==> config.mk <==
export PLATFORM = asap7
export DESIGN_NAME = compile_coordinator
export DESIGN_NICKNAME = d
export VERILOG_FILES = /design/src/rtl/compile_coordinator.sv
export SDC_FILE = /design/constraint.sdc
export NUM_CORES = 1
export LEC_CHECK = 0
export BUFFER_PORTS_ARGS = -buffer_cell BUFx2_ASAP7_75t_R
export CAP_MARGIN = 20
export CORE_MARGIN = 2
export CORE_UTILIZATION = 52
export CORNER = TC
export CTS_CLUSTER_SIZE = 24
export DETAILED_ROUTE_END_ITERATION = 8
export GPL_ROUTABILITY_DRIVEN = 0
export PLACE_DENSITY = 0.85
export SLEW_MARGIN = 20
export SYNTH_ARGS = -nofsm -noshare
export SYNTH_HDL_FRONTEND = slang
export SYNTH_SLANG_ARGS = --single-unit
==> constraint.sdc <==
# times in ps, capacitances in fF
create_clock -name clk -period 300 [get_ports clk]
set_clock_uncertainty 5 [all_clocks]
set_input_delay 45 -clock clk [delete_from_list [all_inputs] [get_ports clk]]
set_output_delay 45 -clock clk [all_outputs]
set_load 2 [all_outputs]
==> src/rtl/compile_coordinator.sv <==
// -----------------------------------------------------------------------------
// compile_coordinator
//
// Coordinates an iterative-deepening search over sequence lengths. The host
// requests a search up to host_max_length. For each length 1..max the block
// pulses gen_start to an external sequence generator. It watches the stream
// of error results and tracks the lowest error seen, the length that produced
// it and its 0-based result ordinal. The search stops early once a result is
// at or below host_threshold. Results still in flight for that length are
// drained, up to the generator's gen_complete.
//
// Optional feature (macro COMPILE_COORDINATOR_TIMEOUT_EN):
//   A per-length watchdog. It is cleared in LAUNCH and counts every RUN/DRAIN
//   cycle. When it reaches TIMEOUT_CYCLES it sets host_timed_out and ends the
//   search, keeping the best_* values gathered so far. When the macro is not
//   defined there is no watchdog, host_timed_out is tied low, and RUN/DRAIN
//   wait for the generator indefinitely.
//
// Ports:
//   clk, reset        clock, synchronous active-high reset
//   host_start        single-cycle search request (honoured only in IDLE)
//   host_max_length   longest sequence length to try (0 = empty search)
//   host_threshold    acceptable error; error <= threshold ends the search
//   host_busy         high while not IDLE
//   host_done         single-cycle completion pulse
//   host_found        a result met the threshold
//   host_timed_out    search aborted by the watchdog
//   best_error        lowest error seen (all-ones when none)
//   best_length       length that produced best_error
//   best_seq_id       0-based result ordinal of best_error
//   gen_start         start pulse to the sequence generator
//   gen_max_length    length currently driven to the generator
//   gen_complete      generator finished the current length
//   result_valid      one error result is present this cycle
//   result_error      error value of that result
// -----------------------------------------------------------------------------
module compile_coordinator #(
    parameter int SEQ_INDEX_BITS = 5,
    parameter int ERROR_BITS     = 19,
    parameter int TIMEOUT_CYCLES = 1048576
) (
    input  logic                      clk,
    input  logic                      reset,
    input  logic                      host_start,
    input  logic [SEQ_INDEX_BITS-1:0] host_max_length,
    input  logic [ERROR_BITS-1:0]     host_threshold,
    output logic                      host_busy,
    output logic                      host_done,
    output logic                      host_found,
    output logic                      host_timed_out,
    output logic [ERROR_BITS-1:0]     best_error,
    output logic [SEQ_INDEX_BITS-1:0] best_length,
    output logic [31:0]               best_seq_id,
    output logic                      gen_start,
    output logic [SEQ_INDEX_BITS-1:0] gen_max_length,
    input  logic                      gen_complete,
    input  logic                      result_valid,
    input  logic [ERROR_BITS-1:0]     result_error
);

    typedef enum logic [2:0] {
        IDLE   = 3'd0,
        LAUNCH = 3'd1,
        RUN    = 3'd2,
        DRAIN  = 3'd3,
        NEXT   = 3'd4,
        FINISH = 3'd5
    } state_t;

    state_t                    state_q, state_d;
    logic [SEQ_INDEX_BITS-1:0] max_len_q, max_len_d;
    logic [SEQ_INDEX_BITS-1:0] cur_len_q, cur_len_d;
    logic [SEQ_INDEX_BITS-1:0] best_len_q, best_len_d;
    logic [ERROR_BITS-1:0]     thr_q, thr_d;
    logic [ERROR_BITS-1:0]     best_err_q, best_err_d;
    logic [31:0]               seq_id_q, seq_id_d;
    logic [31:0]               best_id_q, best_id_d;
    logic                      found_q, found_d;
    logic                      done_q, done_d;
    logic                      gen_start_q, gen_start_d;

    // Shared with the optional watchdog.
    logic                      clr_timeout;
    logic                      wd_expire;

    // -------------------------------------------------------------------------
    // Next-state / datapath logic
    // -------------------------------------------------------------------------
    always_comb begin
        state_d     = state_q;
        max_len_d   = max_len_q;
        cur_len_d   = cur_len_q;
        best_len_d  = best_len_q;
        thr_d       = thr_q;
        best_err_d  = best_err_q;
        seq_id_d    = seq_id_q;
        best_id_d   = best_id_q;
        found_d     = found_q;
        done_d      = 1'b0;
        gen_start_d = 1'b0;
        clr_timeout = 1'b0;

        unique case (state_q)
            IDLE: begin
                if (host_start) begin
                    clr_timeout = 1'b1;
                    found_d     = 1'b0;
                    if (host_max_length != '0) begin
                        max_len_d  = host_max_length;
                        thr_d      = host_threshold;
                        cur_len_d  = SEQ_INDEX_BITS'(1);
                        best_err_d = '1;
                        best_len_d = '0;
                        best_id_d  = '0;
                        seq_id_d   = '0;
                        state_d    = LAUNCH;
                    end else begin
                        // Empty search: answer immediately, best_* untouched.
                        done_d = 1'b1;
                    end
                end
            end

            LAUNCH: begin
                state_d = RUN;
            end

            RUN: begin
                if (result_valid) begin
                    seq_id_d = seq_id_q + 32'd1;
                    // Strictly-less keeps the earliest result on ties.
                    if (result_error < best_err_q) begin
                        best_err_d = result_error;
                        best_len_d = cur_len_q;
                        best_id_d  = seq_id_q;
                    end
                    if (result_error <= thr_q) begin
                        found_d = 1'b1;
                        state_d = gen_complete ? NEXT : DRAIN;
                    end else if (gen_complete) begin
                        state_d = NEXT;
                    end
                end else if (gen_complete) begin
                    state_d = NEXT;
                end
                if (wd_expire) begin
                    state_d = FINISH;
                end
            end

            DRAIN: begin
                // Late results from the current length are discarded.
                if (gen_complete) begin
                    state_d = NEXT;
                end
                if (wd_expire) begin
                    state_d = FINISH;
                end
            end

            NEXT: begin
                if (found_q || (cur_len_q == max_len_q)) begin
                    state_d = FINISH;
                end else begin
                    cur_len_d = cur_len_q + SEQ_INDEX_BITS'(1);
                    state_d   = LAUNCH;
                end
            end

            FINISH: begin
                state_d = IDLE;
            end

            default: begin
                state_d = IDLE;
            end
        endcase

        // Both pulses are registered so they coincide with the LAUNCH and
        // FINISH cycles respectively (or the cycle after an empty request).
        gen_start_d = (state_d == LAUNCH);
        done_d      = done_d | (state_d == FINISH);
    end

    // -------------------------------------------------------------------------
    // State registers
    // -------------------------------------------------------------------------
    always_ff @(posedge clk) begin
        if (reset) begin
            state_q     <= IDLE;
            max_len_q   <= '0;
            cur_len_q   <= '0;
            best_len_q  <= '0;
            thr_q       <= '0;
            best_err_q  <= '1;
            seq_id_q    <= '0;
            best_id_q   <= '0;
            found_q     <= 1'b0;
            done_q      <= 1'b0;
            gen_start_q <= 1'b0;
        end else begin
            state_q     <= state_d;
            max_len_q   <= max_len_d;
            cur_len_q   <= cur_len_d;
            best_len_q  <= best_len_d;
            thr_q       <= thr_d;
            best_err_q  <= best_err_d;
            seq_id_q    <= seq_id_d;
            best_id_q   <= best_id_d;
            found_q     <= found_d;
            done_q      <= done_d;
            gen_start_q <= gen_start_d;
        end
    end

    // -------------------------------------------------------------------------
    // Optional per-length watchdog
    // -------------------------------------------------------------------------
`ifdef COMPILE_COORDINATOR_TIMEOUT_EN
    localparam int WD_BITS = $clog2(TIMEOUT_CYCLES + 1);

    logic [WD_BITS-1:0] wd_q, wd_d;
    logic               timed_out_q, timed_out_d;
    logic               wd_active;

    assign wd_active = (state_q == RUN) || (state_q == DRAIN);
    // This cycle is the TIMEOUT_CYCLES-th counted cycle of the length.
    assign wd_expire = wd_active && (wd_q == WD_BITS'(TIMEOUT_CYCLES - 1));

    always_comb begin
        wd_d        = wd_q;
        timed_out_d = timed_out_q;
        if (state_q == LAUNCH) begin
            wd_d = '0;
        end else if (wd_active) begin
            wd_d = wd_q + WD_BITS'(1);
        end
        if (clr_timeout) begin
            timed_out_d = 1'b0;
        end
        if (wd_expire) begin
            timed_out_d = 1'b1;
        end
    end

    always_ff @(posedge clk) begin
        if (reset) begin
            wd_q        <= '0;
            timed_out_q <= 1'b0;
        end else begin
            wd_q        <= wd_d;
            timed_out_q <= timed_out_d;
        end
    end

    assign host_timed_out = timed_out_q;
`else
    logic unused_cfg;

    assign wd_expire      = 1'b0;
    assign host_timed_out = 1'b0;
    assign unused_cfg     = clr_timeout ^ (TIMEOUT_CYCLES != 0);
`endif

    // -------------------------------------------------------------------------
    // Outputs
    // -------------------------------------------------------------------------
    assign host_busy      = (state_q != IDLE);
    assign host_done      = done_q;
    assign host_found     = found_q;
    assign best_error     = best_err_q;
    assign best_length    = best_len_q;
    assign best_seq_id    = best_id_q;
    assign gen_start      = gen_start_q;
    assign gen_max_length = cur_len_q;

endmodule

Yosys cells after proc, flatten, opt, wreduce, memory -nomap -nowiden
Index checks and enable logic that the tools add are counted.
- flip-flop bits (word level): 123
- input port bits: 48
- output and inout bits: 66
- logic and storage cells: 76
- add/subtract/negate cells: 2
- order comparisons: 2
- equal/unequal tests: 13
- muxes and demuxes: 36
- bitwise logic cells: 1
- reductions and logical operators: 11
- operator list (kind ; count):
    two-way mux 32 bit ; 5
    case mux 32 bit (2 select lines) ; 2
    two-way mux 19 bit ; 4
    case mux 19 bit (2 select lines) ; 1
    two-way mux 5 bit ; 7
    adder 32 x 1 -> 32 bit (second input constant) ; 1
    two-way mux 3 bit ; 7
    case mux 5 bit (2 select lines) ; 2
    <= comparator 19 bit ; 1
    less-than comparator 19 bit ; 1
    case mux 3 bit (5 select lines) ; 1
    inequality test 2 bit (second input constant) ; 6
    AND reduction 4 bit ; 3
    == test 3 x 1 -> 1 bit (second input constant) ; 2
    == test 3 x 2 -> 1 bit (second input constant) ; 2
    == test 3 bit (second input constant) ; 2
    two-way mux 1 bit ; 6
    adder 5 x 1 -> 5 bit (second input constant) ; 1
    == test 5 bit ; 1
    AND reduction 5 bit ; 1
    nonzero test 5 bit ; 1
    nonzero test 2 bit ; 2
    logical NOT 3 bit ; 1
    AND reduction 3 bit ; 1
    4 further kinds ; 4

Depth between registers and ports, before layout
Gate-level depths: netlist of the first run.
- word-level depth: 6
- depth in mapped cells: 9
- gate-level depth less buffers: 6

Worst setup path before layout of the first run
OpenSTA, ideal clock, no wires.
- path kind: flip-flop to flip-flop
- start point: register seq_id_q[0]
- end point: register seq_id_q[25]
- library setup time: 14.8 ps
- arrival: 308.5 ps
- required time: 280.2 ps
- path slack: -28.3 ps
- stages on the path, launching flop included: 7
- path buffers: 0
- clock period less this slack: 328.3 ps
- cells stage by stage: DFFHQNx1 -> OR4x1 -> OR5x1 -> AO211x2 -> OR5x1 -> XOR2x2 -> AND2x4
- longest elaborated chain between the ends: 3
- ends and longest elaborated chain (what ; line ; source):
    from (decl) ; 76 ; logic [31:0] seq_id_q, seq_id_d;
    from (signal assigned) ; 208 ; seq_id_q <= seq_id_d;
    adder 32 x 1 -> 32 bit ; 130 ; seq_id_d = seq_id_q + 32'd1;
    two-way mux 32 bit ; 129 ; if (result_valid) begin
    case mux 32 bit (2 select lines) ; 103 ; unique case (state_q)
No other way between the ends. The select of a mux whose other input is x is not followed.
A chain may end at the register's enable or synchronous reset.

Final worst setup path of the first run
- start point: register best_err_q[10] (netlist: best_error[10])
- end point: register best_id_q[22] (netlist: best_seq_id[22])
- longest elaborated chain between the ends: 3
- ends and longest elaborated chain (what ; line ; source):
    from (decl) ; 75 ; logic [ERROR_BITS-1:0] best_err_q, best_err_d;
    from (signal assigned) ; 207 ; best_err_q <= best_err_d;
    less-than comparator 19 bit ; 132 ; if (result_error < best_err_q) begin
    inequality test 2 bit (no line) ; - ;
    AND reduction 5 bit (no line) ; - ;
    to (signal assigned) ; 209 ; best_id_q <= best_id_d;
    to (decl) ; 77 ; logic [31:0] best_id_q, best_id_d;
No other way between the ends.

==> results of run 1 <==
## sequential cells by signal (all words and copies together), names as in the netlist
| name | count |
|---|---|
| thr_q | 19 |
| best_length | 5 |
| best_seq_id | 32 |
| max_len_q | 5 |
| seq_id_q | 32 |
| best_error | 19 |
| host_done | 1 |
| gen_start | 1 |
| gen_max_length | 5 |
| host_found | 1 |
| state_q | 3 |
## power by group through the flow
| stage | Sequential (µW) | Combinational (µW) | Clock (µW) |
|---|---|---|---|
| after floorplan | 548 | 157 | 0 |
| after global placement | 547 | 204 | 0 |
| after detailed placement | 547 | 206 | 0 |
| after CTS | 533 | 218 | 627 |
| after global routing | 533 | 234 | 644 |
| final | 533 | 225 | 628 |
## path summary, 6_finish.rpt
kind                                       from         endpoint  slack, ps  cells past startpoint
worst max-delay path             best_error[10]  best_seq_id[22]        -22                      9
worst min-delay path            result_error[2]    best_error[2]          4                      3
worst min register to register   best_seq_id[3]   best_seq_id[3]         60                      2
worst max register to register   best_error[10]  best_seq_id[22]        -22                      9
## kinds of logic (layout without fill, tap and decap cells)
| group | after synthesis | after routing | synth area share |
|---|---|---|---|
| XOR/XNOR | 44 | 44 | 0.0756 |
| adder cells (fa/ha/maj) | 6 | 6 | 0.00835 |
| AO/OA/AOI/OAI | 153 | 153 | 0.203 |
| AND/OR/NAND/NOR | 244 | 246 | 0.252 |
| buffers and inverters | 123 | 367 | 0.0807 |
| flip-flops | 123 | 123 | 0.381 |
| other | 1 | 1 | 0.000464 |
## critical path, stage by stage (launching register included)
cell      delay (ps)
DFFHQNx1          59
BUFx3             26
OA211x2           31
AO21x1            23
OR2x2             26
OA31x2            34
BUFx6f            26
BUFx12f           20
OR4x1             42
OAI21x1           10
## layout make-up
cell class	instances	area, µm²	area share
inverters	78	3.41	0.0280
tie cells	1	0.0437	0.000359
clock buffers	24	5.55	0.0456
clock inverters	8	0.729	0.00599
repair buffers	257	21.8	0.179
multi-input cells	449	51.5	0.423
flip-flops and latches	123	35.9	0.295
well taps	98	2.86	0.0235
## synthesized netlist by cell type, types with 5 or more instances
library cell and count:
DFFHQNx1 123, OAI21x1 43, OA211x2 44, XOR2x2 34
OR5x1 14, AND3x1 17, AO22x1 8, AND2x2 23
AND4x1 6, BUFx2 30, XNOR2x2 5, OR2x2 17
AO21x1 12, INVx1 78, MAJx2 6, AO221x1 23
OR4x1 52, XOR2x1 5, BUFx3 9, NAND2x1 45
OR3x1 52
## through the flow
step / worst slack, ps / hold WS, ps / instances / setup TNS (ps) / total power (µW)
after CTS: -17.9 / 0.797 / 1026 / -630 / 1380
after global placement: -15.5 / 59.4 / 951 / -664 / 752
after floorplan: -25.7 / 50.0 / 694 / -424 / 705
after global routing: -26.3 / 0.0602 / 1038 / -1219 / 1410
final: -22.0 / 3.73 / 1038 / -903 / 1390
after detailed placement: -18.4 / 59.4 / 951 / -792 / 754
## per-layer routing
metal  track usage  part of all wire
M2           0.181              0.35
M3           0.171              0.48
M4          0.0455              0.14
M5          0.0212             0.032
M6               0                 0
M7               0                 0
## timing repair
action	in CTS	in global routing
setup buffers	10	5
hold buffers	28	5
pin swaps	49	27
setup endpoints to repair	63	74
cloned	5	2
resized for setup	18	5
endpoints found under the hold margin	28	5
==> summary.txt, run 1 <==
Drt
  • DR vias/cell: 7.28
  • Routed len/inst: 2.15 µm
  • Detailed Routing Iterations Pass 1: 4
  • DRC violations left: 0
  • Length of routed M3 wiring: approximately 1.1 mm
  • Initial detailed-routing violation count: 222
  • Detail Route Antenna Nets: 0
  • Vias: 7561
  • Routed length on M2: 780 µm
  • Final wirelength: between 2 and 2.5 mm
  • Routed M4 length: a little over 300 µm

Die
  • Die Ht: roughly 17 µm
  • I/O pins: 114
  • Initial cell density of the core: 0.532
  • Floorplan core area: between 150 and 200 µm²
  • Die Footprint: 305 µm²
  • Die width: approximately 17 µm
  • Number of core rows: a little under 50

Power
  • Power share of the clock group: 0.453
  • Static power due to leakage: around 0.13 µW
  • Switching power as a share of total power: 0.254
  • Internal power component: ~1000 µW
  • Power density over the cells: ~11000 nW/µm²
  • Reg power frac: 0.384
  • Sw Pwr: ~350 µW
  • Worst VDD drop: roughly 0.0045 V
  • Combinational share of power: 0.162

Logic synthesis
  • Flip-flop and latch count after synthesis: around 120
  • Post-synth design cell area: 94.3 µm²
  • Area share of the largest cell type after synthesis: 0.381
  • Largest area contributor in the netlist: DFFHQNx1
  • Count of synthesis-stage warnings from yosys: 1
  • Async set-reset flop share out of synthesis: 0
  • Number of distinct library cells after synthesis: 45
  • Net count after synthesis: between 700 and 800
  • Part of the Yosys area used for sequential elements: 0.381
  • Gate count after technology mapping: 694
  • Top area cells in the synthesized netlist: DFFHQNx1, XOR2x2, OR4x1, OA211x2, OAI21x1
  • Post-Syn Area per Cell: 0.136 µm²
  • Top FF cell, synth: DFFHQNx1

Clock tree
  • Number of clock sinks seen by CTS: roughly 120
  • Clock insertion delay at the later pin of the skew report: between 80 and 90 ps
  • Clock-pin slew reported for the worst setup and hold paths after clock tree synthesis: between 15 and 20 ps
  • Clock tree from TritonCTS: done
  • Count of H-tree levels built during CTS: 4
  • Clock buffers created by TritonCTS: 17
  • Clock buffer depth: 2
  • Root buffer cell: BUFx4

STA
  • Smallest setup slack after layout: -22.0 ps
  • Period utilisation layout: 1.07
  • Final critical-path required period: 322 ps
  • Max-slew violation total from the final report: 0
  • Setup repair after global routing missed its margin: true
  • Count of final setup violators: 66
  • Final number of hold-violating endpoints: 0
  • Max-slew headroom: 0.719
  • Maximum operating frequency: 3.11 GHz
  • Transition time at the pin with the least slew margin: around 90 ps

GRT
  • Via count of the first global-routing pass: 6850
  • Global-route wire length before repair: 3.43 mm
  • Final global-route overflow total: 0
  • Gr usage total: 0.0859
  • Maximum number of pins on one net before global-route repair: 51

Placement
  • Count of buffers from port buffering: ~110
  • Area after detailed placement: between 100 and 150 µm²
  • Post-detail-place hpwl: about 1.5 mm

Finish
  • Area of all placed cells without fillers: 122 µm²
  • Fillers: 745
  • Number of antenna diodes: 0
  • Layout cell share with drive strength beyond 1: 0.468
  • Synth-to-layout area growth: 29.2%
  • Commonest cells after routing, fill and taps aside: BUFx2, DFFHQNx1, BUFx3
  • Utilization after layout: 0.687
  • Post-layout nets: around 1000
  • Most common cell after layout, fill and taps aside: BUFx2

Status
  • Result of the run: finished, violations left
  • Violations in the final reports: setup timing

Worst setup path
  • Classification of the worst setup path: flop to flop
  • Biggest fanout along the worst timing path: 6
  • Critical Path RT: about 360 ps
  • Kind of end point of the critical path: flop
  • Worst path arrival time: 386 ps
  • Startpoint class of the critical path: flop

Run
  • Max cap viols: 0

Min path
  • Hold Crit Class: input port to flop
No activity file was read; power rests on OpenSTA's default activity.
==> inputs of run 2 (changes only) <==
Settings changed: CORE_UTILIZATION 52 to 40, HOLD_SLACK_MARGIN set to 5.0, PLACE_DENSITY 0.85 to 0.7.
==> run 2 against run 1 <==
Effect of this change:
- the flow still finishes with violations (setup timing)
- setup slack better by 4.4 ps
- total power up 1.7%
- combinational power up 4%
- cell count up 4.1%
- sequential share of layout area down 0.57 points
- first-iteration DRC count down 24%
- non-clock buffer count up 29
- sequential power about the same
- critical path type unchanged
- largest cell class unchanged
==> summary.txt, run 2 (same netlist as run 1, synthesis figures left out) <==
STA
  • Transition time at the pin with the least slew margin: approximately 100 ps
  • Setup repair after global routing missed its margin: true
  • Max-slew headroom: 0.673
  • Period utilisation layout: 1.06
  • Count of final setup violators: 64
  • Final critical-path required period: about 320 ps
  • Max-slew violation total from the final report: 0
  • Smallest setup slack after layout: -17.6 ps
  • Maximum operating frequency: 3.15 GHz
  • Final number of hold-violating endpoints: 0

Min path
  • Hold Crit Class: input port to flop

Die
  • Die Ht: between 15 and 20 µm
  • Die width: roughly 19 µm
  • Initial cell density of the core: 0.408
  • I/O pins: ~110
  • Die Footprint: 374 µm²
  • Number of core rows: 56
  • Floorplan core area: 231 µm²

Placement
  • Post-detail-place hpwl: roughly 1.5 mm
  • Count of buffers from port buffering: ~110

GRT
  • Global-route wire length before repair: 3.42 mm
  • Gr usage total: 0.0697
  • Via count of the first global-routing pass: between 6000 and 7000
  • Maximum number of pins on one net before global-route repair: slightly below 80
  • Final global-route overflow total: 0

Clock tree
  • Count of H-tree levels built during CTS: 4
  • Clock tree from TritonCTS: done
  • Root buffer cell: BUFx4
  • Clock-pin slew reported for the worst setup and hold paths after clock tree synthesis: roughly 14 ps
  • Clock buffer depth: 2
  • Number of clock sinks seen by CTS: ~120
  • Clock insertion delay at the later pin of the skew report: 84 ps
  • Clock buffers created by TritonCTS: 17

Worst setup path
  • Worst path arrival time: roughly 380 ps
  • Register-to-register path setup slack: -18 ps
  • Series of cell instances along the critical path: OR4x1 > OR5x1 > AO211x2 > OR5x1 > XOR2x2 > AND2x4
  • R2R Path Start: seq_id_q[6]
  • Critical Path RT: 365 ps
  • Worst r2r path cells: 6
  • CP startpoint: seq_id_q[6]
  • Startpoint class of the critical path: flop
  • Most frequent cell on the critical path: OR5x1
  • Timing endpoint of the critical path: seq_id_q[25]
  • Capturing point of the worst reg2reg path: seq_id_q[25]
  • Kind of end point of the critical path: flop
  • Biggest fanout along the worst timing path: 6
  • Slowest stage cell, crit path: OR5x1
  • Classification of the worst setup path: flop to flop
  • Crit-path max cell delay: between 50 and 60 ps

Finish
  • Layout cell share with drive strength beyond 1: 0.485
  • Number of antenna diodes: 0
  • Utilization after layout: 0.537
  • Commonest cells after routing, fill and taps aside: BUFx2, DFFHQNx1, BUFx3
  • Post-layout nets: around 1000
  • Most common cell after layout, fill and taps aside: BUFx2
  • Synth-to-layout area growth: 31.7%
  • Fillers: ~1100

Power
  • Static power due to leakage: around 0.12 µW
  • Power density over the cells: about 11000 nW/µm²
  • Power share of the clock group: 0.455
  • Switching power as a share of total power: 0.243
  • Overall Power: between 1000 and 1500 µW
  • Worst VDD drop: ~0.0042 V
  • Combinational share of power: 0.167
  • Sw Pwr: 342 µW
  • Internal power component: approximately 1100 µW
  • Reg power frac: 0.378

Drt
  • Final wirelength: between 2 and 2.5 mm
  • Initial detailed-routing violation count: 169
  • DR vias/cell: between 6 and 7
  • Detail Route Antenna Nets: 0
  • Vias: approximately 7500
  • Routed len/inst: 2.03 µm
  • DRC violations left: 0
  • Detailed Routing Iterations Pass 1: 4

Run
  • Max cap viols: 0

Status
  • Result of the run: finished, violations left
  • Violations in the final reports: setup timing
run 2: final cells by class:
cell class	count	area, µm²	share of cell area
clock buffer	27	6.08	0.0490
tap	112	3.27	0.0263
tie	1	0.0437	0.000352
timing repair buffer	286	23.4	0.188
sequential	123	35.9	0.289
clock inverter	4	0.321	0.00258
inverter	78	3.43	0.0276
multi-input combinational	450	51.8	0.417
run 2: power groups by stage:
stage          Clock (µW)  Sequential [µW]  Combinational, µW
6_report              641              532                235
5_1_grt               660              533                245
4_1_cts               645              533                228
3_5_place_dp            0              547                208
3_3_place_gp            0              547                207
2_1_floorplan           0              548                157
run 2: timing repair:
item / in CTS / in global routing
hold buffers: 67 / 9
pin swaps: 41 / 43
setup buffers: 7 / 0
setup endpoints to repair: 63 / 71
resized for setup: 17 / 5
gates cloned: 4 / 2
hold endpoints to repair: 43 / 9
run 2: per-layer routing:
metal | vias up | track usage | wire length, µm
M4 | 63 | 0.0327 | 238
M3 | 413 | 0.135 | 1030
M2 | 4005 | 0.157 | 861
M1 | 3010 | - | -
M7 | - | 0 | 0
M5 | 0 | 0.0147 | 57
M6 | 0 | 0 | 0
run 2: worst min path at each step:
stage / start / end / slack, ps / cells past startpoint
after global routing: result_error[1] / best_error[1] / 6 / 3
final: result_error[1] / best_error[1] / 8 / 3
after detailed placement: best_seq_id[22] / best_seq_id[22] / 59 / 2
after floorplan: gen_complete / state_q[1] / 50 / 2
after CTS: host_max_length[0] / max_len_q[0] / 5 / 3
after global placement: best_seq_id[0] / best_seq_id[0] / 60 / 2
run 2: stage by stage:
step | setup WS, ps | instances | TNS, ps | area [µm²] | hold WS (ps)
floorplan | -25.7 | 694 | -424 | 94.9 | 50.0
global placement | -18.1 | 961 | -809 | 110 | 59.6
detailed placement | -20.4 | 961 | -929 | 110 | 59.4
CTS | -15.9 | 1070 | -603 | 123 | 5.04
global route | -24.3 | 1081 | -1242 | 124 | 5.53
finish | -17.6 | 1081 | -769 | 124 | 8.43
run 2: critical path: cells and delay by family, from the launching register on:
| family | cells | cell delay [ps] |
|---|---|---|
| AOI/OAI and AO/OA | 1 | 35 |
| DFF | 1 | 53 |
| xor gates and xnor gates | 1 | 37 |
| and+or+nand+nor | 4 | 174 |
==> inputs of run 3 (changes only) <==
Settings changed: ABC_AREA set to 0, REMOVE_ABC_BUFFERS set to 1.
==> run 3 against run 2 <==
Effect of this change:
- the run still ends with setup timing unresolved
- clock power fell by 18%
- wire length shrank 1.8%
- sequential share of layout area rose by 0.57 points
- sequential power about the same
- first-iteration DRC count up 50%
- cell count fell by 1.1%
- cell area is 1.9% lower
- core utilization shrank 1.0 points
- largest power group is now registers
==> summary.txt, run 3 (same netlist as run 1, synthesis figures left out) <==
Clock tree
  • Clock-pin slew reported for the worst setup and hold paths after clock tree synthesis: 14 ps
  • Count of H-tree levels built during CTS: 4
  • Clock buffers created by TritonCTS: 17
  • Clock insertion delay at the later pin of the skew report: approximately 85 ps
  • Root buffer cell: BUFx4
  • Clock tree from TritonCTS: done
  • Clock buffer depth: 2
  • Number of clock sinks seen by CTS: approximately 120

Worst setup path
  • Register-to-register path setup slack: -17 ps
  • Startpoint class of the critical path: flop
  • Classification of the worst setup path: flop to flop
  • Worst r2r path cells: 6
  • R2R Path Start: seq_id_q[4]
  • Most frequent cell on the critical path: OR5x1
  • Kind of end point of the critical path: flop
  • Crit-path max cell delay: approximately 54 ps
  • Biggest fanout along the worst timing path: 7
  • Series of cell instances along the critical path: OR4x1 > OR5x1 > AO211x2 > OR5x1 > XOR2x2 > AND2x4
  • Critical Path RT: ~360 ps
  • Capturing point of the worst reg2reg path: seq_id_q[25]
  • Slowest stage cell, crit path: DFFHQNx1
  • Worst path arrival time: roughly 380 ps
  • Timing endpoint of the critical path: seq_id_q[25]
  • CP startpoint: seq_id_q[4]

STA
  • Maximum operating frequency: ~3.2 GHz
  • Max-slew headroom: 0.735
  • Period utilisation layout: 1.06
  • Count of final setup violators: between 60 and 70
  • Max-slew violation total from the final report: 0
  • Final critical-path required period: between 300 and 400 ps
  • Final number of hold-violating endpoints: 0
  • Smallest setup slack after layout: -17.2 ps
  • Transition time at the pin with the least slew margin: about 85 ps
  • Setup repair after global routing missed its margin: true

Status
  • Violations in the final reports: setup timing
  • Result of the run: finished, violations left

GRT
  • Final global-route overflow total: 0
  • Gr usage total: 0.0688
  • Maximum number of pins on one net before global-route repair: just over 50
  • Via count of the first global-routing pass: 6755
  • Global-route wire length before repair: between 3 and 4 mm

Die
  • Die Footprint: approximately 370 µm²
  • Number of core rows: 56
  • Initial cell density of the core: 0.408
  • I/O pins: between 100 and 150
  • Die Ht: 19.4 µm
  • Floorplan core area: around 230 µm²
  • Die width: roughly 19 µm

Drt
  • Detail Route Antenna Nets: 0
  • Routed M4 length: ~230 µm
  • DRC violations left: 0
  • Routed len/inst: just over 2 µm
  • Initial detailed-routing violation count: around 250
  • Final wirelength: ~2.2 mm
  • Routed length on M2: roughly 850 µm
  • Detailed Routing Iterations Pass 1: 4
  • Length of routed M3 wiring: 1.00 mm
  • Vias: between 7000 and 8000
  • DR vias/cell: roughly 7

Power
  • Overall Power: 1290 µW
  • Static power due to leakage: about 0.12 µW
  • Power share of the clock group: 0.407
  • Combinational share of power: 0.180
  • Internal power component: roughly 950 µW
  • Switching power as a share of total power: 0.263
  • Power density over the cells: 10600 nW/µm²
  • Sw Pwr: between 300 and 400 µW
  • Worst VDD drop: ~0.0040 V
  • Reg power frac: 0.413

Finish
  • Area of combinational cells with multiple inputs: slightly above 50 µm²
  • Utilization after layout: 0.527
  • Commonest cells after routing, fill and taps aside: BUFx2, DFFHQNx1, INVx1
  • Number of antenna diodes: 0
  • Layout cell share with drive strength beyond 1: 0.475
  • Non-Filler Instances: around 1100
  • Fillers: roughly 1100
  • Post-layout nets: approximately 990
  • Most common cell after layout, fill and taps aside: BUFx2
  • Storage cell area: around 36 µm²
  • Synth-to-layout area growth: 29.2%

Placement
  • Cell total after placement: 953
  • Count of buffers from port buffering: around 110
  • Setup slack at placement: -19.3 ps
  • Post-detail-place hpwl: ~1.5 mm

Run
  • Max cap viols: 0

Min path
  • Hold Crit Class: input port to flop
run 3: cell types whose count changed in the layout (fill, tap and decap cells not counted), moves of 2 or more:
cell and delta:
BUFx12f +2, BUFx2 +2, BUFx10 -2, BUFx4f -3, BUFx24 -2, BUFx6f -3
INVx3 +2, BUFx3 -9
run 3: worst min-delay path by stage:
stage                     startpoint  slack (ps)  cells after the start               to
floorplan                      reset          35                      1        host_done
global placement     best_seq_id[11]          60                      2  best_seq_id[11]
detailed placement    best_seq_id[3]          59                      2   best_seq_id[3]
finish                         reset           9                      3  best_seq_id[21]
CTS                 result_error[15]           5                      3   best_error[15]
global route                   reset           8                      3  best_seq_id[22]
run 3: area by class of cell:
| class | instances | area share |
|---|---|---|
| tie cells | 1 | 0.000359 |
| repair buffers | 276 | 0.188 |
| inverters | 78 | 0.0280 |
| clock buffers | 22 | 0.0362 |
| clock inverters | 8 | 0.00563 |
| well taps | 112 | 0.0268 |
| flip-flops and latches | 123 | 0.295 |
| multi-input cells | 449 | 0.421 |
run 3: worst max-delay path: cells and delay by family, from the launching register on:
kind	cells	cell delay, ps
flops	1	54
xor+xnor	1	37
simple gates	4	171
compound gates	1	37
run 3: through the flow:
| step | hold slack [ps] | TNS (ps) | area (µm²) |
|---|---|---|---|
| after global routing | 8.00 | -1300 | 122 |
| after CTS | 5.17 | -447 | 120 |
| after detailed placement | 59.4 | -924 | 109 |
| final | 9.21 | -637 | 122 |
| after floorplan | 34.7 | -10650 | 90.1 |
| after global placement | 59.5 | -769 | 109 |
run 3: timing repair:
action                                  4_1_cts  5_1_grt
cloned                                        2        0
pin swaps                                    43       29
setup buffers                                 3        4
hold endpoints to repair                     43        9
resized for setup                             5        6
endpoints found under the setup margin       67       72
hold buffers                                 68        9
run 3: per-layer routing:
layer  up-vias  global-route usage  share of wire
M4          72              0.0312           0.11
M6           0                   0              0
M2        4030               0.155           0.39
M3         413               0.132           0.47
M7           -                   0              0
M1        2989                   -              -
M5           0              0.0172          0.031
run 3: power by group through the flow:
stage | registers [µW] | clock network, µW | logic, µW
after CTS | 533 | 529 | 227
after global placement | 547 | 0 | 208
after floorplan | 548 | 0 | 136
after global routing | 533 | 546 | 242
after detailed placement | 547 | 0 | 209
final | 532 | 525 | 231
